===== src/rtl/decompress_core_pkg.sv =====
`default_nettype none
// ============================================================================
//  Module      : decompress_core_pkg
//  Description : Shared types, field positions and helpers for the run-length
//                decompressor.
//  Revision    : 1.0
// ============================================================================
package decompress_core_pkg;

    localparam int BYTE_W  = 8;
    localparam int POS_W   = 3;
    localparam int IDX_W   = 4;
    localparam int CNT_W   = 32;
    localparam int CODE_W  = 3;
    localparam int VAL_BIT = 2;
    localparam int LEN_MSB = 1;

    typedef enum logic [1:0] {
        IDLE   = 2'd0,
        RUN1   = 2'd1,
        RUN2   = 2'd2,
        FINISH = 2'd3
    } state_t;

    function automatic logic [LEN_MSB:0] code_len(input logic [CODE_W-1:0] code);
        return code[LEN_MSB:0];
    endfunction

    function automatic logic code_val(input logic [CODE_W-1:0] code);
        return code[VAL_BIT];
    endfunction

endpackage
`default_nettype wire


===== src/rtl/decompress_core_run_writer.sv =====
`default_nettype none
// ============================================================================
//  Module      : run_writer
//  Description : Returns a byte with one bit position optionally overwritten.
//  Revision    : 1.0
// ============================================================================
module run_writer
    import decompress_core_pkg::*;
(
    input  logic [BYTE_W-1:0] din,
    input  logic [POS_W-1:0]  pos,
    input  logic              val,
    input  logic              en,
    output logic [BYTE_W-1:0] dout
);

    always_comb begin
        dout = din;
        if (en) begin
            dout[pos] = val;
        end
    end

endmodule
`default_nettype wire


===== src/rtl/decompress_core.sv =====
`default_nettype none
// ============================================================================
//  Module      : decompress_core
//  Description : Expands two 3-bit run codes into one byte, MSB first.
//  Revision    : 1.0
// ============================================================================
module decompress_core
    import decompress_core_pkg::*;
(
    input  logic              clk,
    input  logic              rst,
    input  logic [CODE_W-1:0] in1,
    input  logic [CODE_W-1:0] in2,
    input  logic              work,
    output logic [BYTE_W-1:0] out,
    output logic [CNT_W-1:0]  byteIndx,
    output logic [IDX_W-1:0]  bitIndx,
    output logic              done
);

    localparam logic [POS_W-1:0] c_top_pos = POS_W'(BYTE_W - 1);

    state_t              r_state;
    logic [CODE_W-1:0]   r_code1;
    logic [CODE_W-1:0]   r_code2;
    logic [LEN_MSB:0]    r_cnt;
    logic [BYTE_W-1:0]   r_out;
    logic [IDX_W-1:0]    r_bit_idx;
    logic [CNT_W-1:0]    r_byte_idx;
    logic                r_done;

    state_t              w_state_nxt;
    logic [CODE_W-1:0]   w_code1_nxt;
    logic [CODE_W-1:0]   w_code2_nxt;
    logic [LEN_MSB:0]    w_cnt_nxt;
    logic [BYTE_W-1:0]   w_out_nxt;
    logic [IDX_W-1:0]    w_bit_nxt;
    logic [CNT_W-1:0]    w_byte_nxt;
    logic                w_done_nxt;

    logic [CODE_W-1:0]   w_cur_code;
    logic                w_run_left;
    logic                w_wr_en;
    logic [POS_W-1:0]    w_pos;
    logic [BYTE_W-1:0]   w_out_wr;

    // Both run states drive the same writer; the active code selects the value.
    assign w_cur_code = (r_state == RUN2) ? r_code2 : r_code1;
    assign w_run_left = (r_cnt != code_len(w_cur_code));
    assign w_wr_en    = ((r_state == RUN1) || (r_state == RUN2)) && w_run_left;
    assign w_pos      = c_top_pos - r_bit_idx[POS_W-1:0];

    run_writer u_run_writer (
        .din  (r_out),
        .pos  (w_pos),
        .val  (code_val(w_cur_code)),
        .en   (w_wr_en),
        .dout (w_out_wr)
    );

    always_comb begin
        w_state_nxt = r_state;
        w_code1_nxt = r_code1;
        w_code2_nxt = r_code2;
        w_cnt_nxt   = r_cnt;
        w_out_nxt   = r_out;
        w_bit_nxt   = r_bit_idx;
        w_byte_nxt  = r_byte_idx;
        w_done_nxt  = 1'b0;

        case (r_state)
            IDLE: begin
                if (work) begin
                    w_code1_nxt = in1;
                    w_code2_nxt = in2;
                    w_out_nxt   = '0;
                    w_bit_nxt   = '0;
                    w_cnt_nxt   = '0;
                    w_state_nxt = RUN1;
                end
            end
            RUN1, RUN2: begin
                if (w_run_left) begin
                    w_out_nxt = w_out_wr;
                    w_bit_nxt = r_bit_idx + 4'd1;
                    w_cnt_nxt = r_cnt + 2'd1;
                end else begin
                    // Exhausted run costs one cycle, which is also how a zero-length run passes.
                    w_cnt_nxt   = '0;
                    w_state_nxt = (r_state == RUN1) ? RUN2 : FINISH;
                end
            end
            FINISH: begin
                w_done_nxt  = 1'b1;
                w_byte_nxt  = r_byte_idx + 32'd1;
                w_state_nxt = IDLE;
            end
            default: begin
                w_state_nxt = IDLE;
            end
        endcase
    end

    always_ff @(posedge clk) begin
        if (rst) begin
            r_state    <= IDLE;
            r_code1    <= '0;
            r_code2    <= '0;
            r_cnt      <= '0;
            r_out      <= '0;
            r_bit_idx  <= '0;
            r_byte_idx <= '0;
            r_done     <= 1'b0;
        end else begin
            r_state    <= w_state_nxt;
            r_code1    <= w_code1_nxt;
            r_code2    <= w_code2_nxt;
            r_cnt      <= w_cnt_nxt;
            r_out      <= w_out_nxt;
            r_bit_idx  <= w_bit_nxt;
            r_byte_idx <= w_byte_nxt;
            r_done     <= w_done_nxt;
        end
    end

    assign out      = r_out;
    assign byteIndx = r_byte_idx;
    assign bitIndx  = r_bit_idx;
    assign done     = r_done;

endmodule
`default_nettype wire


===== config.mk =====
export PLATFORM = asap7
export DESIGN_NAME = decompress_core
export DESIGN_NICKNAME = d
export VERILOG_FILES = /design/src/rtl/decompress_core_pkg.sv /design/src/rtl/decompress_core_run_writer.sv /design/src/rtl/decompress_core.sv
export SDC_FILE = /design/constraint.sdc
export NUM_CORES = 1
export LEC_CHECK = 0
export BUFFER_PORTS_ARGS = -buffer_cell BUFx4_ASAP7_75t_R
export CAP_MARGIN = 20
export CORE_MARGIN = 0.75
export CORE_UTILIZATION = 41
export CORNER = BC
export CTS_CLUSTER_DIAMETER = 8
export DETAILED_ROUTE_END_ITERATION = 8
export MAX_ROUTING_LAYER = M5
export PLACE_DENSITY_LB_ADDON = 0.25
export REMOVE_ABC_BUFFERS = 1
export SYNTH_ARGS = -nofsm -noshare
export SYNTH_HDL_FRONTEND = slang
export SYNTH_SLANG_ARGS = --single-unit

===== constraint.sdc =====
# times in ps, capacitances in fF
create_clock -name clk -period 255 [get_ports clk]
set_input_delay 12.75 -clock clk [delete_from_list [all_inputs] [get_ports clk]]
set_output_delay 12.75 -clock clk [all_outputs]
set_load 2 [all_outputs]

### After elaboration in Yosys (flattened, before gate mapping)

Cells that the tools add are included.

* memories kept: 0
* logic and storage cells: 52
* input bits: 9
* output and inout bits: 45
* memory bits (writable): 0
* latch bits: 0
* ROM bits: 0
* register bits: 55

* reduce and logical (&&, ||, !) cells: 11
* divide/modulo/power cells: 0
* bitwise gates (word level): 0
* $add $sub $neg: 4
* muxes and demuxes: 19
* shift operators: 0
* $lt $le $gt $ge: 2
* equality and inequality tests: 8
* multipliers: 0

Operators by type and width (count)
* adder 32 x 1 -> 32 bit (second input constant): 1
* two-way mux 8 bit: 3
* case mux 8 bit (2 select lines): 1
* bitwise mux 8 bit: 1
* two-way mux 2 bit: 4
* two-way mux 4 bit: 2
* case mux 4 bit (2 select lines): 1
* != test 2 bit (second input constant): 3
* case mux 2 bit (3 select lines): 1
* AND reduction 2 bit: 3
* adder 4 x 1 -> 4 bit (second input constant): 1
* == test 2 bit (second input constant): 2
* less-than comparator 3 x 4 -> 1 bit (second input constant): 1
* case mux 2 bit (2 select lines): 1
* AND reduction 4 bit: 1
* demux 1 bit (select 3 bit): 1
* greater-or-equal comparator 3 x 1 -> 1 bit (second input constant): 1
* two-way mux 1 bit: 3
* two-way mux 3 bit: 1
* AND reduction 3 bit: 1
* subtractor 3 bit (first input constant): 1
* adder 2 x 1 -> 2 bit (second input constant): 1
* == test 2 x 1 -> 1 bit (second input constant): 1
* logical AND 1 bit: 2
* other kinds (6): 6

### Logic depth before layout (Yosys ltp)

Gate-level depths: netlist (run 1).

* depth after elaboration: 9
* mapped depth: 8
* gate-level depth less buffers: 6

### Cells and area by module

From an unflattened synthesis (run 1), not the netlist that was laid out.

* cell total of the unflattened synthesis: 393
* area, all modules: 47.166 sq um

Modules (own cells, without submodules)
* decompress_core: seq. area each 16.038 sq um, instances 1, cells each 358, area each 43.478 sq um
* run_writer: seq. area each 0.000 sq um, instances 1, cells each 35, area each 3.689 sq um

### Worst setup path before layout (run 1)

OpenSTA, ideal clock, no wires.

* path kind: reg2reg
* start point: reg r_state[1]
* end point: reg r_byte_idx[27], in the netlist byteIndx[27]
* library setup time: 10.1 ps
* required time: 244.9 ps
* cell stages (with the launch flop): 9
* buffers on the path: 2
* path slack: -21.2 ps
* data arrival time: 266.1 ps
* clock period less this slack: 276.2 ps
* path through: DFFHQNx1 OR5x1 OR4x1 BUFx6f OR3x1 BUFx6f OR4x1 OR5x1 OA211x2

* cells in the longest elaborated chain, start to end: 1

RTL lines
* start, declared: line decompress_core.sv:23 `state_t r_state;`
* start signal, assigned: line decompress_core.sv:115 `r_state <= w_state_nxt;`
* == test 2 bit: line decompress_core.sv:71 `case (r_state)`
* end signal, assigned: line decompress_core.sv:121 `r_byte_idx <= w_byte_nxt;`
* end, declared: line decompress_core.sv:29 `logic [CNT_W-1:0] r_byte_idx;`

No other way between the ends.
A chain may end at the register's enable or synchronous reset.

### Final worst setup path (run 1)

* start point: reg r_byte_idx[2], in the netlist byteIndx[2]
* end point: reg r_byte_idx[27], in the netlist byteIndx[27]

* cells in the longest elaborated chain, start to end: 1

RTL lines
* adder 32 x 1 -> 32 bit: line decompress_core.sv:95 `w_byte_nxt = r_byte_idx + 32'd1;`

No other way between the ends.

==> flow_summary_export.csv, run 1 <==
group,metric,value,unit
grt,grt_pass1_vias,2663,
clocking,clock_latency,44,ps
grt,grt_overflow_total,0,
worst_setup_path,crit_chain,"OR5x1, OR4x1, OR3x1, OR4x1, OR5x1, OA211x2",
timing,worst_pin_slew,62.0,ps
power,pwr_density_cell,20700,nW/um2
yosys,synth_comb_area_leader,"simple AND/OR/NAND/NOR gates",
placed_design,port-buffer-count,53,
yosys,synth-seq-cells,55,
yosys,synth_area_leader_cell,"DFFHQNx1",
yosys,async_reset_ff_share,0,%
grt,grt_pass1_wl,1140,um
hold_path,holdCritPathClass,"primary input to flip-flop",
yosys,synth_compound_area_share,18.6,%
clocking,cts.sinks,55,
worst_setup_path,critPathMaxFanout,3,
clocking,cts_tree,"done",
timing,slew_violations,0,
placed_design,dp_hpwl,513,um
clocking,clock-root-buffer,"BUFx2",
clocking,clk_pin_slew,37,ps
yosys,yosys-top-cells-area,"DFFHQNx1, INVx1, OR3x1",
yosys,ys_types,27,
worst_setup_path,critPathMaxStageDelay,48,ps
drt,via_per_inst,6.24,
power,ir_drop,0.00501,V
worst_setup_path,path_class,"flip-flop to flip-flop",
drt,firstDrtPassIters,2,
power,p_total,991,uW
clocking,cts-buffers-inserted,5,
hold_path,whs_path_depth,3,
yosys,synth-main-ff-cell,"DFFHQNx1",
drt,ant_nets,0,
run_status,outcome,"finished clean",
layout,drive_above_1_share,37.1,%
yosys,synthSimpleGateAreaFrac,27.9,%
worst_setup_path,critPathCaptureType,"flip-flop",
yosys,syn_area_per_cell,0.123,um2
floorplan,rows,36,
yosys,postSynthCellCount,321,
worst_setup_path,cp.arrival,282,ps
timing,hold_viol,0,
layout,antenna_cells,0,
yosys,yosys.area_share.adder,0,%
timing,rsz0062_at_grt,"no",
drt,drtIter0Drc,78,
placed_design,place_congestion,0.567,
floorplan,fp.dieW,11.3,um
clocking,cts_resized,0,
drt,drc_errors,0,
drt,routed_wl,683,um
yosys,synth_common_cells,"INVx1, DFFHQNx1, OR3x1",
drt,wl_m3,326,um
run,drv_cap,0,
drt,wl_m2,291,um
yosys,synth_most_common_cell,"INVx1",
layout,area_growth,21.0,%
floorplan,dieArea,128,um2
drt,routed.top_layer,"M5",
floorplan,io_pins,54,
worst_setup_path,crit_path_top_delay_cell,"DFFHQNx1",
clocking,cts_buffer_depth,2,
timing,worst_clock_skew,3.84,ps
timing,fin_crit_sh,93.6,%
yosys,synthXorXnorAreaFrac,3.24,%
worst_setup_path,required,298,ps
yosys,synth_seq_area_share,40.5,%
timing,min_period,239,ps
layout,layout.nets,389,
drt,wl_per_cell,1.51,um
clocking,htree_num_levels,2,
grt,grt_usage,8.86,%
timing,relSlewSlack,80.6,%
worst_setup_path,reg2reg_depth,6,
worst_setup_path,start_kind,"flip-flop",
yosys,yosysWarnings,1,
timing,fmax,4190,MHz
floorplan,initial_core_util,41.7,%
grt,grt_max_degree,22,
power,p_leak,0.0317,uW
floorplan,die_h,11.3,um
floorplan,core_region_area,95.0,um2
drt,wl_m4,48,um
yosys,netlist_area,39.6,um2
drt,num_vias,2822,
yosys,yosys.area.top_type_share,40.5,%
timing,finalSetupViolCount,0,
layout,fin_util,50.4,%
==> layer usage <==
metal	track usage (%)	vias to the layer above
M1	-	1188
M2	15.9	1473
M3	13.2	129
M4	2.22	32
M5	1.83	0
M6	-	0
M7	-	-
==> area by class of cell <==
type	instances	area, um2
clock buffer	6	0.802
sequential	55	16.0
timing repair buffer	68	6.66
multi-input combinational	192	19.7
inverter	58	2.54
tap	72	2.10
fill	511	47.1
clock inverter	1	0.0729
==> cells in the final DEF, fill, tap and decap left out, types with 7 or more instances in the layout <==
cell / n
BUFx3: 11
XNOR2x2: 7
AND3x1: 22
OR3x1: 27
OA21x2: 15
OA211x2: 14
OR2x2: 16
AO21x1: 10
BUFx4: 53
OAI21x1: 7
DFFHQNx1: 55
AND2x2: 12
BUFx2: 9
INVx1: 58
OR4x1: 9
NAND2x1: 20
==> worst max-delay path, delay by kind of cell (launching register included) <==
family | cells | cell delay, ps
flip-flops | 1 | 48
AND/OR/NAND/NOR | 5 | 162
AO/OA/AOI/OAI | 1 | 28
==> registers in the layout (all words and copies together) (netlist names) <==
| signal | count |
|---|---|
| bitIndx | 4 |
| byteIndx | 32 |
| done | 1 |
| out | 8 |
| r_cnt | 2 |
| r_code1 | 3 |
| r_code2 | 3 |
| r_state | 2 |
==> worst paths after layout <==
| kind | startpoint | end | slack [ps] |
|---|---|---|---|
| worst max register to register | byteIndx[2]$_SDFFE_PP0P_ | byteIndx[27]$_SDFFE_PP0P_ | 16 |
| worst min register to register | bitIndx[3]$_SDFFE_PP0P_ | bitIndx[3]$_SDFFE_PP0P_ | 44 |
| worst min-delay path | rst | byteIndx[17]$_SDFFE_PP0P_ | 2 |
| worst max-delay path | byteIndx[2]$_SDFFE_PP0P_ | byteIndx[27]$_SDFFE_PP0P_ | 16 |
==> report_power, final <==
| group | internal (uW) | switching [uW] | total (uW) |
|---|---|---|---|
| clock | 81.9 | 106 | 188 |
| sequential | 372 | 27.0 | 399 |
| combinational | 186 | 218 | 404 |
==> timing repair <==
item,CTS,global route
setup buffers,0,0
hold endpoints to repair,7,0
hold buffers,4,0
==> stage by stage <==
step	hold WS (ps)	TNS [ps]	worst slack [ps]	cells	cell area, um2
floorplan	7.48	-203	-55.8	305	38.3
global placement	36.3	0	17.8	441	46.7
detailed placement	37.4	0	14.2	441	46.7
CTS	1.19	0	15.4	452	47.9
global route	0.325	0	10.7	452	47.9
finish	2.40	0	16.3	452	47.9
==> cells by family (layout without fill, tap and decap cells) <==
group                  Yosys count  count (layout)
flip-flops                      55              55
AO/OA/AOI/OAI                   63              63
buffers and inverters           74             133
AND/OR/NAND/NOR                121             121
XOR/XNOR                         8               8
Power figures use the tool's default switching activity.
==> run 2: changes to the inputs <==
Settings changed: CORE_UTILIZATION 41 to 43.
==> run 2 against run 1 <==
  * Sequential power hardly changed
  * Setup slack better by 2.1 ps
  * Sequential share of layout area is 0.24 points lower
  * Flip-flop and latch count stayed put
  * Critical path depth stayed put
  * Global-route usage hardly changed
  * Critical path type unchanged
  * Largest power group unchanged
==> flow_summary_export.csv, run 2 (synthesized netlist as in run 1, its figures left out) <==
group,metric,value,unit
run_status,outcome,"finished clean",
grt,grt_usage,8.87,%
floorplan,dieArea,123,um2
worst_setup_path,crit_path_top_delay_cell,"DFFHQNx1",
placed_design,placedCellCount,441,
layout,drive_above_1_share,37.8,%
timing,fmax,4230,MHz
clocking,htree_num_levels,2,
worst_setup_path,critPathMaxStageDelay,48,ps
clocking,cts_resized,0,
power,p_switching,348,uW
placed_design,place_congestion,0.567,
drt,via_per_inst,6.30,
drt,wl_per_cell,1.44,um
power,power_frac_seq,39.7,%
drt,drc_errors,0,
grt,grt_pass1_vias,2751,
floorplan,die_h,11.1,um
power,p_clk_share,20.3,%
clocking,clk_pin_slew,39,ps
layout,antenna_cells,0,
layout,final-seq-area,16.0,um2
worst_setup_path,critPathMaxFanout,3,
timing,hold_viol,0,
power,p_leak,0.0323,uW
placed_design,port-buffer-count,53,
grt,grt_overflow_total,0,
floorplan,core_region_area,90.3,um2
timing,worst_pin_slew,62.6,ps
layout,multi_input_area,19.7,um2
floorplan,fp.dieW,11.1,um
floorplan,initial_core_util,43.8,%
worst_setup_path,path_class,"flip-flop to flip-flop",
worst_setup_path,start_kind,"flip-flop",
power,pwr_density_cell,20800,nW/um2
drt,num_vias,2861,
layout,largest_register_ffs,32,
timing,min_period,237,ps
timing,rsz0062_at_grt,"no",
clocking,cts_buffer_depth,2,
timing,finalSetupViolCount,0,
drt,drtIter0Drc,59,
power,internal-power,656,uW
power,power_frac_comb,39.9,%
clocking,clock-root-buffer,"BUFx2",
run,drv_cap,0,
placed_design,placed_area,46.9,um2
layout,layout.cells.non_filler,454,
drt,firstDrtPassIters,3,
layout,final_cell_mix,"INVx1, DFFHQNx1, BUFx4",
clocking,cts_tree,"done",
grt,top_usage_layer,"M2",
placed_design,dp_hpwl,497,um
worst_setup_path,cp.arrival,279,ps
clocking,clock_latency,45,ps
grt,grtUsagem2,15.4,%
drt,ant_nets,0,
grt,grt_max_degree,29,
layout,finalInstanceArea,48.3,um2
grt,m4_usage,1.94,%
timing,fin_crit_sh,92.8,%
clocking,cts.sinks,55,
timing,timing.hold.ws,1.59,ps
timing,slew_violations,0,
power,ir_drop,0.00467,V
layout,area_growth,21.9,%
timing,fin_setup_tns,0,ps
layout,final_common_cell,"INVx1",
worst_setup_path,crit_chain,"OR5x1, OR4x1, OR3x1, OR4x1, OR5x1, OA211x2",
timing,worst_clock_skew,5.61,ps
layout,layout.nets,392,
drt,routed_wl,655,um
worst_setup_path,required,298,ps
grt,grt_pass1_wl,1130,um
floorplan,io_pins,54,
power,swShare,34.7,%
timing,relSlewSlack,80.4,%
hold_path,holdCritPathClass,"primary input to flip-flop",
worst_setup_path,critPathCaptureType,"flip-flop",
clocking,cts-buffers-inserted,5,
layout,nFillCells,506,
grt,use_m3,13.7,%
floorplan,rows,35,
timing,setup_ws,18.4,ps
placed_design,post-place-ws,17.5,ps
## run 2: cell count changes in the layout (fill, tap and decap cells not counted), sizes merged
cell | previous run | this run
BUF | 74 | 79
INV | 59 | 58
## run 2: final timing paths
kind / cells after the start / to / slack (ps) / start
min: 3 / r_code1[2]$_SDFFE_PP0P_ / 2 / in1[2]
max: 6 / byteIndx[27]$_SDFFE_PP0P_ / 18 / byteIndx[9]$_SDFFE_PP0P_
min reg2reg: 1 / bitIndx[3]$_SDFFE_PP0P_ / 44 / bitIndx[3]$_SDFFE_PP0P_
max reg2reg: 6 / byteIndx[27]$_SDFFE_PP0P_ / 18 / byteIndx[9]$_SDFFE_PP0P_
## run 2: routing by layer
metal  vias to the layer above  routed length (um)
M7                           -                   0
M6                           0                   0
M5                           0                  22
M4                          31                  41
M3                         137                 314
M2                        1498                 276
M1                        1195                   -
## run 2: area by class of cell
| type | count | share of cell area [%] |
|---|---|---|
| Sequential cell | 55 | 33.2 |
| Multi-Input combinational cell | 192 | 40.8 |
| Clock buffer | 8 | 2.15 |
| Tap cell | 70 | 4.23 |
| Timing Repair Buffer | 71 | 14.3 |
| Inverter | 58 | 5.26 |
## run 2: repair_timing
action	CTS	global route
setup endpoints to repair	0	0
setup buffers	0	0
endpoints found under the hold margin	6	0
hold buffers	5	0
## run 2: stage by stage
stage	power, uW	utilization (%)
6_report	1000	53.4
5_1_grt	1040	53.4
4_1_cts	1010	53.4
3_5_place_dp	812	51.9
3_3_place_gp	810	51.9
2_1_floorplan	753	-
## run 2: power groups by stage
stage / Sequential (uW) / Clock, uW / Combinational, uW
after detailed placement: 412 / 0 / 400
after global placement: 412 / 0 / 399
final: 399 / 204 / 401
after global routing: 401 / 215 / 419
after CTS: 399 / 207 / 402
after floorplan: 428 / 0 / 326
## run 2: critical path, delay by kind of cell, from the launching register on
kind | cells | cell delay [ps]
flip-flops | 1 | 48
AO/OA/AOI/OAI | 1 | 28
AND/OR/NAND/NOR | 5 | 160
==> run 3: changes to the inputs <==
Settings changed: BUFFER_PORTS_ARGS -buffer_cell BUFx4_ASAP7_75t_R to not set, DONT_BUFFER_PORTS set to 1.
==> run 3 against run 2 <==
  * Total power up 1.0%
  * Sequential power about the same
  * Critical path depth up 2
  * Combinational power grew 1%
  * Critical endpoint is now out[5]$_SDFFE_PP0P_
==> flow_summary_export.csv, run 3 (synthesized netlist as in run 1, its figures left out) <==
group,metric,value,unit
timing,fmax,4180,MHz
drt,wl_m4,58,um
layout,antenna_cells,0,
drt,num_vias,2723,
run_status,outcome,"finished clean",
timing,worst_clock_skew,4.36,ps
placed_design,place_congestion,0.541,
grt,grt_usage,9.04,%
layout,final_common_cell,"INVx1",
grt,grt_pass1_wl,1130,um
drt,drc_errors,0,
clocking,clk_pin_slew,34,ps
floorplan,fp.dieW,11.1,um
layout,fin_util,48.4,%
drt,drtIter0Drc,90,
grt,use_m3,14.0,%
drt,wl_m3,324,um
clocking,cts_buffer_depth,2,
run,drv_cap,0,
worst_setup_path,cp_num_cells,8,
worst_setup_path,crit_path_top_delay_cell,"DFFHQNx1",
worst_setup_path,cp.arrival,271,ps
timing,hold_viol,0,
grt,grt_pass1_vias,2618,
clocking,cts.sinks,55,
grt,m4_usage,2.37,%
floorplan,die_h,11.1,um
clocking,htree_num_levels,2,
floorplan,rows,35,
power,p_switching,349,uW
drt,firstDrtPassIters,4,
worst_setup_path,cp.buffers_inverters,3,
drt,ant_nets,0,
drt,routed_wl,678,um
timing,relSlewSlack,80.2,%
worst_setup_path,critPathMaxFanout,13,
worst_setup_path,reg2reg_depth,8,
placed_design,placed_area,41.6,um2
layout,layout.nets,350,
timing,rsz0062_at_grt,"no",
layout,layout.cells.non_filler,412,
power,power_frac_seq,39.3,%
hold_path,holdCritPathClass,"primary input to flip-flop",
clocking,clock-root-buffer,"BUFx2",
layout,final_cell_mix,"INVx1, DFFHQNx1, OR3x1",
floorplan,io_pins,54,
worst_setup_path,crit_chain,"BUFx3, INVx1, AND4x1, OR4x1, OA21x2, BUFx3, OA21x2, OAI22x1",
clocking,cts_tree,"done",
drt,wl_m2,269,um
layout,drive_above_1_share,30.1,%
timing,finalSetupViolCount,0,
drt,wl_per_cell,1.65,um
worst_setup_path,worstReg2RegEnd,"out[5]$_SDFFE_PP0P_",
power,ir_drop,0.00501,V
worst_setup_path,critPathCaptureType,"flip-flop",
floorplan,dieArea,123,um2
clocking,ctsHoldBuffers,14,
clocking,cts-buffers-inserted,5,
clocking,clock_latency,43,ps
grt,grt_overflow_total,0,
grt,top_usage_layer,"M2",
hold_path,worstHoldEndpoint,"r_code2[0]$_SDFFE_PP0P_",
placed_design,dp_hpwl,494,um
timing,worst_pin_slew,63.3,ps
power,internal-power,665,uW
hold_path,whs_path_depth,3,
layout,area_growth,10.4,%
worst_setup_path,start_kind,"flip-flop",
floorplan,core_region_area,90.3,um2
clocking,postCtsSetupRepairBufs,0,
placed_design,placedCellCount,390,
worst_setup_path,critPathMaxStageDelay,43,ps
clocking,cts_resized,0,
power,p_total,1010,uW
hold_path,min-delay-start,"in2[0]",
grt,grtUsagem2,15.4,%
power,p_clk_share,20.6,%
layout,largest_register_ffs,32,
timing,slew_violations,0,
worst_setup_path,path_class,"flip-flop to flip-flop",
worst_setup_path,critPathTopFamily,"buffers and inverters",
timing,fin_crit_sh,93.8,%
power,swShare,34.4,%
timing,min_period,239,ps
worst_setup_path,r2r_setup_slack,16,ps
worst_setup_path,reg2reg_from,"r_state[1]$_SDFFE_PP0P_",
floorplan,initial_core_util,43.8,%
layout,finalInstanceArea,43.7,um2
drt,via_per_inst,6.61,
placed_design,port-buffer-count,0,
worst_setup_path,required,287,ps
grt,grt_max_degree,29,
power,p_leak,0.0275,uW
power,pwr_density_cell,23200,nW/um2
power,power_frac_comb,40.1,%
[run 3: worst max-delay path by stage]
stage	from	end	slack, ps
after global routing	r_state[1]$_SDFFE_PP0P_	out[2]$_SDFFE_PP0P_	7
after global placement	byteIndx[8]$_SDFFE_PP0P_	byteIndx[27]$_SDFFE_PP0P_	20
after CTS	r_state[1]$_SDFFE_PP0P_	out[5]$_SDFFE_PP0P_	17
after floorplan	r_state[0]$_SDFFE_PP0P_	byteIndx[27]$_SDFFE_PP0P_	-56
final	r_state[1]$_SDFFE_PP0P_	out[5]$_SDFFE_PP0P_	16
after detailed placement	byteIndx[8]$_SDFFE_PP0P_	byteIndx[27]$_SDFFE_PP0P_	17
[run 3: power groups by stage]
stage	combinational [uW]	clock (uW)	sequential, uW
floorplan	326	0	428
global placement	392	0	411
detailed placement	394	0	412
CTS	407	212	399
global route	427	221	401
finish	407	209	399
[run 3: tightest hold or removal path: cells and delay by family]
kind,cells,cell delay (ps)
AOI/OAI and AO/OA,1,16
buffers and inverters,1,10
and+or+nand+nor,1,9
[run 3: layout make-up]
cell class	count	area, um2
multi-input cells	192	19.7
repair buffers	29	2.33
well taps	70	2.04
flip-flops and latches	55	16.0
fillers	504	46.6
inverters	58	2.54
clock buffers	8	1.06
[run 3: per-layer routing]
layer  part of all wire, %  vias up
M7                       0        -
M6                       0        0
M5                     3.8        0
M4                     8.6       30
M3                      48      136
M2                      40     1446
M1                       -     1111
[run 3: stage by stage]
| stage | TNS, ps | worst slack (ps) | hold WS (ps) |
|---|---|---|---|
| 2_1_floorplan | -203 | -55.8 | 7.48 |
| 3_3_place_gp | 0 | 19.8 | 8.79 |
| 3_5_place_dp | 0 | 16.5 | 9.13 |
| 4_1_cts | 0 | 16.6 | 3.29 |
| 5_1_grt | 0 | 6.63 | 2.07 |
| 6_report | 0 | 15.7 | 4.57 |
